**src/rtl/mips_mc_control.sv**
```systemverilog
// Multicycle MIPS control FSM with a memory-ready handshake on fetch and data accesses.
// Optional bne support is enabled by defining MIPS_MC_BNE_EN.
module mips_mc_control #(
    parameter bit ILLEGAL_HALT = 1'b0
) (
    input  logic       clock,
    input  logic       rst,
    input  logic [5:0] opcode,
    input  logic       zero,
    input  logic       mem_ready,
    output logic [3:0] state,
    output logic       mem_req,
    output logic       mem_we,
    output logic       iord,
    output logic       irwrite,
    output logic       pc_en,
    output logic       regwrite,
    output logic       regdst,
    output logic       memtoreg,
    output logic       alusrca,
    output logic [1:0] alusrcb,
    output logic [1:0] aluop,
    output logic [1:0] pcsrc,
    output logic       illegal
);

    typedef enum logic [3:0] {
        FETCH   = 4'd0,
        DECODE  = 4'd1,
        MEMADR  = 4'd2,
        MEMRD   = 4'd3,
        MEMWB   = 4'd4,
        MEMWR   = 4'd5,
        EXECUTE = 4'd6,
        ALUWB   = 4'd7,
        BRANCH  = 4'd8,
        ADDIEX  = 4'd9,
        ADDIWB  = 4'd10,
        JUMP    = 4'd11,
        HALT    = 4'd12
    } state_t;

    localparam logic [5:0] OP_RTYPE = 6'b000000;
    localparam logic [5:0] OP_LW    = 6'b100011;
    localparam logic [5:0] OP_SW    = 6'b101011;
    localparam logic [5:0] OP_BEQ   = 6'b000100;
    localparam logic [5:0] OP_ADDI  = 6'b001000;
    localparam logic [5:0] OP_J     = 6'b000010;

    state_t state_q;
    state_t state_d;
    logic   set_illegal;
    logic   pcwrite;
    logic   branch;
    logic   branch_taken;

    // NOTE: sequential state uses non-blocking assignments so every register
    // samples the pre-edge values of the others, independent of block order.
    always_ff @(posedge clock) begin
        if (rst) begin
            state_q <= FETCH;
            illegal <= 1'b0;
        end else begin
            state_q <= state_d;
            illegal <= illegal | set_illegal;
        end
    end

`ifdef MIPS_MC_BNE_EN
    localparam logic [5:0] OP_BNE = 6'b000101;
    logic bne_q;

    // Opcode may change after DECODE, so branch polarity is latched there.
    always_ff @(posedge clock) begin
        if (rst) begin
            bne_q <= 1'b0;
        end else if (state_q == DECODE) begin
            bne_q <= (opcode == OP_BNE);
        end
    end

    assign branch_taken = bne_q ? ~zero : zero;
`else
    assign branch_taken = zero;
`endif

    // NOTE: every signal driven here gets a default first, so no path through
    // the case statement can leave it unassigned and infer a latch.
    always_comb begin
        state_d     = state_q;
        set_illegal = 1'b0;
        pcwrite     = 1'b0;
        branch      = 1'b0;
        mem_req     = 1'b0;
        mem_we      = 1'b0;
        iord        = 1'b0;
        irwrite     = 1'b0;
        regwrite    = 1'b0;
        regdst      = 1'b0;
        memtoreg    = 1'b0;
        alusrca     = 1'b0;
        alusrcb     = 2'b00;
        aluop       = 2'b00;
        pcsrc       = 2'b00;

        case (state_q)
            FETCH: begin
                mem_req = 1'b1;
                alusrcb = 2'b01;
                irwrite = mem_ready;
                pcwrite = mem_ready;
                state_d = mem_ready ? DECODE : FETCH;
            end
            DECODE: begin
                alusrcb = 2'b11;
                case (opcode)
                    OP_LW, OP_SW: state_d = MEMADR;
                    OP_RTYPE:     state_d = EXECUTE;
                    OP_BEQ:       state_d = BRANCH;
`ifdef MIPS_MC_BNE_EN
                    OP_BNE:       state_d = BRANCH;
`endif
                    OP_ADDI:      state_d = ADDIEX;
                    OP_J:         state_d = JUMP;
                    default: begin
                        set_illegal = 1'b1;
                        state_d     = ILLEGAL_HALT ? HALT : FETCH;
                    end
                endcase
            end
            MEMADR: begin
                alusrca = 1'b1;
                alusrcb = 2'b10;
                state_d = (opcode == OP_SW) ? MEMWR : MEMRD;
            end
            MEMRD: begin
                mem_req = 1'b1;
                iord    = 1'b1;
                state_d = mem_ready ? MEMWB : MEMRD;
            end
            MEMWB: begin
                regwrite = 1'b1;
                memtoreg = 1'b1;
                state_d  = FETCH;
            end
            MEMWR: begin
                mem_req = 1'b1;
                mem_we  = 1'b1;
                iord    = 1'b1;
                state_d = mem_ready ? FETCH : MEMWR;
            end
            EXECUTE: begin
                alusrca = 1'b1;
                aluop   = 2'b10;
                state_d = ALUWB;
            end
            ALUWB: begin
                regwrite = 1'b1;
                regdst   = 1'b1;
                state_d  = FETCH;
            end
            BRANCH: begin
                alusrca = 1'b1;
                aluop   = 2'b01;
                pcsrc   = 2'b01;
                branch  = 1'b1;
                state_d = FETCH;
            end
            ADDIEX: begin
                alusrca = 1'b1;
                alusrcb = 2'b10;
                state_d = ADDIWB;
            end
            ADDIWB: begin
                regwrite = 1'b1;
                state_d  = FETCH;
            end
            JUMP: begin
                pcsrc   = 2'b10;
                pcwrite = 1'b1;
                state_d = FETCH;
            end
            HALT:    state_d = HALT;
            default: state_d = FETCH;
        endcase
    end

    assign pc_en = pcwrite | (branch & branch_taken);
    assign state = state_q;

endmodule

```
**config.mk**
```make
export PLATFORM = ihp-sg13g2
export DESIGN_NAME = mips_mc_control
export DESIGN_NICKNAME = d
export VERILOG_FILES = /design/src/rtl/mips_mc_control.sv
export SDC_FILE = /design/constraint.sdc
export NUM_CORES = 1
export LEC_CHECK = 0
export ABC_AREA = 1
export BUFFER_PORTS_ARGS = -buffer_cell sg13g2_buf_2
export CAP_MARGIN = 0
export CORE_AREA = 18 18 81 84
export DETAILED_ROUTE_END_ITERATION = 6
export DIE_AREA = 0 0 99 102
export SYNTH_ARGS = -nofsm -noshare
export SYNTH_HDL_FRONTEND = slang
export SYNTH_SLANG_ARGS = --single-unit
```
**constraint.sdc**
```tcl
create_clock -name clock -period 0.8 [get_ports clock]
set_clock_uncertainty 0.05 [all_clocks]
set_input_delay 0.12 -clock clock [delete_from_list [all_inputs] [get_ports clock]]
set_output_delay 0.12 -clock clock [all_outputs]
set_load 0.05 [all_outputs]
```
==> Flow_metrics.wiki, run 1 <==
{| class="wikitable"
! Metric !! Value
|-
| Run status || finished, violations left
|-
| Failing checks || negative setup slack
|-
| Final count of pins violating max slew || 0
|-
| Initial Util || 26.5%
|-
| Die outline area || 0.0101 sq mm
|-
| Number of synthesized register bits || 5
|-
| Violation count after the first detailed-route iteration || 74
|-
| Power density over cell area || 332 mW/mm^2
|-
| Max-slew headroom at the worst pin || 93.8%
|-
| Count of input and output buffers || 29
|-
| Post-DR vias/cell || 4.77
|-
| Slew at the pin with the worst max-slew slack || 156 ps
|-
| Total of fill cells in the finished design || 254
|-
| Tot Pwr || 706 uW
|-
| CTS buffer count || 3
|-
| Total instance count after detailed placement || 168
|-
| Kind of start point of the critical path || flip-flop
|-
| Biggest area consumer among synthesized cells || dfrbpq_1
|-
| Critical path class || reg2out
|-
| Warning count from the yosys run || 1
|-
| Vias after detailed routing || 916
|-
| Antenna violations before repair || 0
|-
| Worst path required time || 630 ps
|-
| Worst Hold Launch || rst
|-
| Max_cap viols || 0
|-
| Unrepaired setup endpoints after global routing || true
|-
| Accumulated negative setup slack || -3910 ps
|-
| Pins over their fanout limit || 0
|-
| Standard cell core area || 0.00401 sq mm
|-
| Final antenna diode count || 0
|-
| Worst-case setup margin in the final layout || -244 ps
|-
| Cell at the root of the clock tree || buf_2
|-
| Remaining antenna violation count || 0
|-
| TritonCTS clock tree || done
|-
| Post-Place Setup Slack || -124 ps
|-
| Largest cells by area after synthesis || dfrbpq_1 (23%), nor2_1 (16%), nand2_1 (14%)
|-
| Number of cells on the worst reg-to-reg path || 8
|-
| Worst vdd ir || 4.04 mV
|-
| Cell depth of the worst min-delay path || 2
|-
| Endpoint type of the worst setup path || output pin
|-
| Final hold violation count || 0
|-
| Vias in the first global route || 877
|-
| CTS hold repair buffers || 0
|-
| Routability Congestion || 0.545
|-
| Clock-pin slew of the registers on the worst-case setup and hold paths || 40 ps
|-
| Syn-to-layout area delta || 100%
|-
| Leak || 0.134 uW
|-
| Final critical delay including setup and external delays || 1040 ps
|-
| End of the worst register-to-register path || state[2]
|-
| Clock sink count || 5
|-
| Number of placed I/O pins || 30
|-
| Critical path fanouts, max || 5
|-
| Height of the die || 102 um
|-
| H-tree levels || 1
|-
| Post-detailed-route DRC marker count || 0
|-
| Max Fclk || 0.958 GHz
|-
| Overall Global Routing Usage || 4.79%
|-
| Taps Inserted || 0
|-
| Standard-cell rows || 17
|-
| Netlist cell types || 19
|-
| Largest net degree at the start of global routing || 7
|-
| Min-Delay Endpoint || illegal
|-
| Post-Layout Cell Count || 192
|-
| HPWL Detailed || 2520 um
|-
| Per-instance average area after synthesis || 10.1 sq um
|-
| Synthesized netlist cell count || 105
|-
| Kind of path behind the tightest hold check || in2reg
|-
| Part of the cycle the worst path needs || 130%
|-
| Fraction of layout cells with a size suffix above 1 || 46.4%
|-
| Number of iterations in the first detailed-routing pass || 4
|-
| Share of the synthesized area in the top cell type || 23.0%
|-
| Post-synthesis instance area || 0.00106 sq mm
|-
| Die extent in x || 99 um
|-
| Net count reported at finish || 203
|-
| Wirelength per Cell || 17.7 um
|-
| Clock insertion delay at the later pin of the skew report || 140 ps
|-
| Buffer levels on the longest clock path || 2
|-
| Setup Viol. Count Final || 20
|-
| CP Data Arrival Time || 870 ps
|-
| Worst-case register-to-register setup slack || -220 ps
|-
| Wire length of the first global-routing pass || 5390 um
|-
| Share of synthesized area occupied by flip-flops and latches || 23.0%
|-
| Residual overflow from global routing || 0
|-
| Final WL || 3410 um
|-
| Start of the worst register-to-register path || state[3]
|}
worst max path at each step:
stage	end	start	cells after the start
finish	pc_en	state[3]	7
global route	regwrite	state[3]	7
CTS	alusrcb[1]	state[3]	6
detailed placement	state[3]	state[2]	6
global placement	alusrcb[1]	state[3]	6
floorplan	pc_en	state[2]	4
layout by cell type, fill, tap and decap left out, drive strengths merged:
master / netlist / routed
o21ai: 3 / 3
dfrbpq: 5 / 5
nand3b: 1 / 1
nor3: 6 / 6
nand2: 23 / 23
inv: 16 / 17
buf: 1 / 83
nor2b: 5 / 5
nand2b: 4 / 4
tiehi: 1 / 5
nor2: 27 / 27
nand3: 5 / 5
a21oi: 8 / 8
state kept, by name, indices dropped and copies added, names as in the netlist:
signal,count
state,4
illegal,1
critical path, stage by stage, from the launching register on:
cell and delay (ps):
dfrbpq_2 220, buf_2 100, nand2b_2 60, buf_1 80, nor2_2 80, a21oi_2 40, nand2b_1 60, buf_8 90
final cells by class:
class                           instances  area, sq um  area share (%)
Clock buffer                            3         27.2            1.28
Clock inverter                          1         5.44           0.256
Tie cell                                5         36.3            1.71
Timing Repair Buffer                   80          900            42.3
Inverter                               16          114            5.38
Sequential cell                         5          252            11.9
Multi-Input combinational cell         82          791            37.2
metal layers:
layer	vias up	routed length, um	GRT usage (%)	share of wire [%]
Metal5	-	2	0	0.059
Metal4	2	27	0	0.79
Metal3	17	1260	6.43	37
Metal2	402	2110	13.4	62
Metal1	495	-	-	-
synth_stat cells:
library cell / number
inv_1: 13
tiehi: 1
nand2_2: 3
nand2b_1: 1
nor2_2: 4
nand3_1: 5
a21oi_2: 1
buf_1: 1
nand3b_1: 1
nand2_1: 20
nor3_1: 5
dfrbpq_1: 5
nor3_2: 1
nor2b_1: 5
o21ai_1: 3
nand2b_2: 3
nor2_1: 23
a21oi_1: 7
inv_2: 3
what timing repair did:
| action | CTS | global route |
|---|---|---|
| setup buffers | 13 | 9 |
| pin swaps | 9 | 12 |
| resized for setup | 38 | 19 |
| endpoints found under the setup margin | 21 | 21 |
power breakdown:
| part | switching, uW | internal, uW |
|---|---|---|
| clock | 65.6 | 77.3 |
| combinational | 119 | 87.7 |
| sequential | 6.08 | 350 |
| total | 191 | 515 |
cell families (layout without fill, tap and decap cells):
kind of cell           after synthesis  after routing  share of synthesized area, %
and+or+nand+nor                     71             71                          57.0
buffers and inverters               17            100                          9.39
AOI/OAI and AO/OA                   11             11                          9.90
DFF                                  5              5                          23.0
other                                1              5                         0.683
stage by stage:
stage | util [%] | area (sq um) | hold WS [ps]
after floorplan | - | 1140 | 120
after global placement | 40.8 | 1630 | 196
after detailed placement | 40.8 | 1630 | 197
after CTS | 49.4 | 1980 | 46.0
after global routing | 53.0 | 2130 | 42.3
final | 53.0 | 2130 | 45.5
No activity file was read; power rests on OpenSTA's default activity.
==> run 2, diff against run 1 <==
clock period = 1.1 ns   (was 0.8 ns; I/O delays follow)
==> Flow_metrics.wiki, run 2 (synthesized netlist as in run 1, its figures left out) <==
{| class="wikitable"
! Metric !! Value
|-
| Slew at the pin with the worst max-slew slack || 153 ps (-3.04 ps)
|-
| Clock sink count || 5 (unchanged)
|-
| Endpoint type of the worst setup path || output pin
|-
| Final count of pins violating max slew || 0 (unchanged)
|-
| Wirelength per Cell || 18.1 um (+2.1%)
|-
| Height of the die || 102 um (unchanged)
|-
| Post-DR vias/cell || 4.96 (+4.0%)
|-
| Number of placed I/O pins || 30 (unchanged)
|-
| Die outline area || 0.0101 sq mm (unchanged)
|-
| Pins over their fanout limit || 0 (unchanged)
|-
| Taps Inserted || 0 (unchanged)
|-
| Overall Global Routing Usage || 3.98% (-0.80 points)
|-
| Buffer levels on the longest clock path || 2 (unchanged)
|-
| Largest net degree at the start of global routing || 8 (+1)
|-
| Total instance count after detailed placement || 137 (-18%)
|-
| Kind of start point of the critical path || flip-flop
|-
| Number of iterations in the first detailed-routing pass || 4 (unchanged)
|-
| Final hold violation count || 0 (unchanged)
|-
| Most common cell after layout, fill and taps aside || buf_2
|-
| Power density over cell area || 312 mW/mm^2 (-5.9%)
|-
| Max Fclk || 0.944 GHz
|-
| Chain of cells forming the critical path || nor2_2, inv_2, nor2_2, a21oi_2, nand2b_1, buf_8
|-
| Worst path buffer plus inverter count || 2 (-1)
|-
| Die extent in x || 99 um (unchanged)
|-
| CTS buffer count || 3 (unchanged)
|-
| Unrepaired setup endpoints after global routing || true
|-
| Vias after detailed routing || 754 (-18%)
|-
| Leak || 0.156 uW (+16%)
|-
| Critical path class || reg2out
|-
| Core utilization of the finished layout || 39.3% (-14 points)
|-
| H-tree levels || 1 (unchanged)
|-
| Cell at the root of the clock tree || buf_2
|-
| Remaining antenna violation count || 0 (unchanged)
|-
| Slowest stage cell on the critical path || dfrbpq_2
|-
| Max_cap viols || 0 (unchanged)
|-
| Final critical delay including setup and external delays || 1060 ps
|-
| Kind of path behind the tightest hold check || in2reg
|-
| Net count reported at finish || 163 (-20%)
|-
| Most frequent cells in the layout || buf_2 (26), nand2_1 (18), nor2_1 (17)
|-
| Standard cell core area || 0.00401 sq mm (unchanged)
|-
| Accumulated negative setup slack || 0 ps (+3910 ps)
|-
| Run status || completed
|-
| Antenna violations before repair || 0 (unchanged)
|-
| Wire length of the first global-routing pass || 4330 um (-20%)
|-
| Critical Path Most Common Cell || nor2_2
|-
| Total of fill cells in the finished design || 287 (+13%)
|-
| Max-slew headroom at the worst pin || 93.9% (+0.12 points)
|-
| Critical path fanouts, max || 5 (unchanged)
|-
| Standard-cell rows || 17 (unchanged)
|-
| TritonCTS clock tree || done
|-
| Count of input and output buffers || 29 (unchanged)
|-
| Worst vdd ir || 3.36 mV (-17%)
|-
| Post-detailed-route DRC marker count || 0 (unchanged)
|-
| Fraction of layout cells with a size suffix above 1 || 42.1% (-4.2 points)
|-
| Clock-pin slew of the registers on the worst-case setup and hold paths || 40 ps (about the same)
|-
| Routability Congestion || 0.498 (-8.7%)
|-
| Max reg flops || 4 (unchanged)
|-
| CP Data Arrival Time || 840 ps (-30 ps)
|-
| Residual overflow from global routing || 0 (unchanged)
|-
| Clock insertion delay at the later pin of the skew report || 150 ps (about the same)
|-
| Post-Place Setup Slack || 107 ps (+231 ps)
|-
| Syn-to-layout area delta || 48.1%
|-
| HPWL Detailed || 2300 um (-8.7%)
|-
| Initial Util || 26.5% (unchanged)
|-
| Part of the cycle the worst path needs || 96.3%
|-
| Violation count after the first detailed-route iteration || 92 (+24%)
|-
| Cell family contributing the most delay on the critical path || simple AND/OR/NAND/NOR gates
|-
| Worst path required time || 880 ps (+250 ps)
|-
| Slowest Stage Delay on Critical Path || 220 ps (about the same)
|-
| Setup Viol. Count Final || 0 (-100%)
|-
| Vias in the first global route || 722 (-18%)
|-
| Final WL || 2750 um (-19%)
|-
| Final antenna diode count || 0 (unchanged)
|-
| Worst-case setup margin in the final layout || 41.1 ps (+285 ps)
|-
| Post-Layout Cell Count || 152 (-21%)
|}
==> run 2: changes by cell type in the layout (fill, tap and decap cells not counted), moves of 3 or more <==
| cell | change |
|---|---|
| nand2_1 | +3 |
| buf_8 | -10 |
| nor2_1 | +5 |
| a21oi_2 | -3 |
| buf_2 | -3 |
| nand2_2 | -3 |
| a21oi_1 | +3 |
| buf_1 | -27 |
| nor2_2 | -5 |
==> run 2: layer usage <==
| layer | track usage [%] | vias to the layer above | wire, um |
|---|---|---|---|
| Metal1 | - | 415 | - |
| Metal3 | 5.28 | 21 | 1210 |
| Metal4 | 0 | 0 | 105 |
| Metal5 | 0 | - | 0 |
| Metal2 | 11.3 | 318 | 1440 |
==> run 2: area by class of cell <==
type | count | area [sq um] | area share [%]
Clock buffer | 3 | 27.2 | 1.73
Tie cell | 5 | 36.3 | 2.30
Inverter | 16 | 98.0 | 6.22
Timing Repair Buffer | 40 | 410 | 26.0
Sequential cell | 5 | 252 | 16.0
Multi-Input combinational cell | 82 | 746 | 47.4
Clock inverter | 1 | 5.44 | 0.346
==> run 2: power breakdown <==
| part | internal, uW | total [uW] | switching [uW] |
|---|---|---|---|
| Sequential | 254 | 259 | 4.39 |
| Clock | 56.3 | 107 | 50.9 |
| Combinational | 48.4 | 126 | 77.3 |
==> run 2: stage by stage <==
step	area [sq um]	hold WS (ps)	total power, uW
after global routing	1570	69.4	522
final	1570	80.8	492
after global placement	1380	239	371
after detailed placement	1380	243	372
after floorplan	1120	165	334
after CTS	1450	79.3	483
==> run 2: worst paths after layout <==
path              startpoint  endpoint  cells after the start  slack [ps]
hold / removal           rst   illegal                      2          80
setup / recovery    state[0]     pc_en                      6          40
hold reg to reg      illegal   illegal                      2         250
setup reg to reg    state[2]  state[2]                      7          90
==> run 2: what timing repair did <==
item	in CTS	in global routing
pin swaps	1	8
gates resized for setup	3	12
endpoints found under the hold margin	0	0
endpoints found under the setup margin	2	8
hold buffers	0	0
setup buffers	3	8
==> run 3, diff against run 2 <==
BUFFER_PORTS_ARGS = unset   (was -buffer_cell sg13g2_buf_2)
DONT_BUFFER_PORTS = 1   (was unset)
==> Flow_metrics.wiki, run 3 (synthesized netlist as in run 1, its figures left out) <==
{| class="wikitable"
! Metric !! Value
|-
| Power density over cell area || 328 mW/mm^2 (+5.2%)
|-
| Cell depth of the worst min-delay path || 2 (unchanged)
|-
| Leak || 0.163 uW (+4.2%)
|-
| H-tree levels || 1 (unchanged)
|-
| Vias after detailed routing || 694 (-8.0%)
|-
| Final critical delay including setup and external delays || 1100 ps (+36.7 ps)
|-
| Unrepaired setup endpoints after global routing || true
|-
| Standard cell core area || 0.00401 sq mm (unchanged)
|-
| Final count of pins violating max slew || 0 (unchanged)
|-
| Max Fclk || 0.913 GHz (-3.4%)
|-
| Taps Inserted || 0 (unchanged)
|-
| Height of the die || 102 um (unchanged)
|-
| Max-slew headroom at the worst pin || 90.4% (-3.5 points)
|-
| Residual overflow from global routing || 0 (unchanged)
|-
| Max reg flops || 4 (unchanged)
|-
| Cell at the root of the clock tree || buf_2
|-
| Overall Global Routing Usage || 3.71% (-0.27 points)
|-
| Worst path required time || 880 ps (about the same)
|-
| Most frequent cells in the layout || nor2_1 (17), nand2_1 (17), buf_1 (17)
|-
| Run status || completed
|-
| Antenna violations before repair || 0 (unchanged)
|-
| Number of iterations in the first detailed-routing pass || 4 (unchanged)
|-
| Number of cells on the worst reg-to-reg path || 9 (+2)
|-
| Worst vdd ir || 6.56 mV (+95%)
|-
| Post-Place Setup Slack || 151 ps (+44.5 ps)
|-
| Slew at the pin with the worst max-slew slack || 240 ps (+86.9 ps)
|-
| Post-DR vias/cell || 4.99 (+0.65%)
|-
| Clock insertion delay at the later pin of the skew report || 150 ps (about the same)
|-
| TritonCTS clock tree || done
|-
| CP Data Arrival Time || 880 ps (+40 ps)
|-
| Total of fill cells in the finished design || 295 (+2.8%)
|-
| Placed Area || 0.00129 sq mm (-6.6%)
|-
| Initial Util || 26.5% (unchanged)
|-
| Worst-case setup margin in the final layout || 4.37 ps (-36.7 ps)
|-
| Fraction of layout cells with a size suffix above 1 || 30.9% (-11 points)
|-
| Remaining antenna violation count || 0 (unchanged)
|-
| Kind of start point of the critical path || flip-flop
|-
| Die outline area || 0.0101 sq mm (unchanged)
|-
| Part of the cycle the worst path needs || 99.6% (+3.3 points)
|-
| Final antenna diode count || 0 (unchanged)
|-
| Routability Congestion || 0.520 (+4.4%)
|-
| Final hold violation count || 0 (unchanged)
|-
| Count of input and output buffers || 0 (-100%)
|-
| Buffer levels on the longest clock path || 2 (unchanged)
|-
| Clock-pin slew of the registers on the worst-case setup and hold paths || 40 ps (about the same)
|-
| Critical path class || reg2out
|-
| Vias in the first global route || 698 (-3.3%)
|-
| Largest net degree at the start of global routing || 8 (unchanged)
|-
| HPWL Detailed || 2130 um (-7.4%)
|-
| Wirelength per Cell || 19.1 um (+5.3%)
|-
| Kind of path behind the tightest hold check || in2reg
|-
| Wire length of the first global-routing pass || 4130 um (-4.8%)
|-
| Number of placed I/O pins || 30 (unchanged)
|-
| Max_cap viols || 0 (unchanged)
|-
| Critical path fanouts, max || 6 (+1)
|-
| Violation count after the first detailed-route iteration || 42 (-54%)
|-
| Net count reported at finish || 150 (-8.0%)
|-
| Setup Viol. Count Final || 0 (unchanged)
|-
| Pins over their fanout limit || 0 (unchanged)
|-
| Syn-to-layout area delta || 36.7%
|-
| Endpoint type of the worst setup path || output pin
|-
| Die extent in x || 99 um (unchanged)
|-
| Clock sink count || 5 (unchanged)
|-
| CTS buffer count || 3 (unchanged)
|-
| Standard-cell rows || 17 (unchanged)
|-
| Post-route cell area || 0.00145 sq mm (-7.7%)
|-
| Post-detailed-route DRC marker count || 0 (unchanged)
|-
| Final WL || 2650 um (-3.7%)
|}
-- run 3: worst max-delay path: stages (launching register included) --
cell and delay (ps):
dfrbpq_2 220, nor2_2 100, inv_2 70, nor2_2 100, inv_2 40, o21ai_1 50, buf_4 160
-- run 3: power by group --
group | total (uW) | internal [uW] | switching [uW]
clock | 109 | 56.3 | 52.6
combinational | 105 | 38.4 | 66.3
sequential | 264 | 254 | 9.31
-- run 3: what timing repair did --
| item | CTS | global route |
|---|---|---|
| setup endpoints to repair | 2 | 12 |
| hold buffers | 0 | 1 |
| resized for setup | 3 | 9 |
| gates cloned | 0 | 0 |
| endpoints found under the hold margin | 0 | 1 |
| setup buffers | 0 | 9 |
| pin swaps | 1 | 4 |
-- run 3: routing by layer --
layer / GRT usage (%) / vias up / wire, um
Metal5: 0 / - / 0
Metal3: 5.57 / 6 / 1160
Metal4: 0 / 0 / 18
Metal2: 9.69 / 299 / 1470
Metal1: - / 389 / -
-- run 3: through the flow --
step / total power, uW / std cells / utilization, % / TNS [ps] / hold slack [ps]
global route: 503 / 139 / 36.2 / -244 / 97.6
detailed placement: 359 / 125 / 32.1 / 0 / 168
floorplan: 334 / 109 / - / -121 / 165
CTS: 471 / 129 / 33.2 / 0 / 1.32
finish: 477 / 139 / 36.2 / 0 / 106
global placement: 359 / 125 / 32.1 / 0 / 167
-- run 3: path summary, 6_finish.rpt --
path,from,end,slack [ps]
worst max-delay path,state[3],alusrcb[1],4
worst min register to register,illegal,illegal,410
worst min-delay path,rst,state[3],110
worst max register to register,state[3],state[0],110
-- run 3: area by class of cell --
type	instances	area [sq um]	share of cell area [%]
inverter	16	98.0	6.74
timing repair buffer	27	290	20.0
clock inverter	1	5.44	0.375
clock buffer	3	27.2	1.87
sequential	5	252	17.4
tie	5	36.3	2.50
multi-input combinational	82	744	51.2
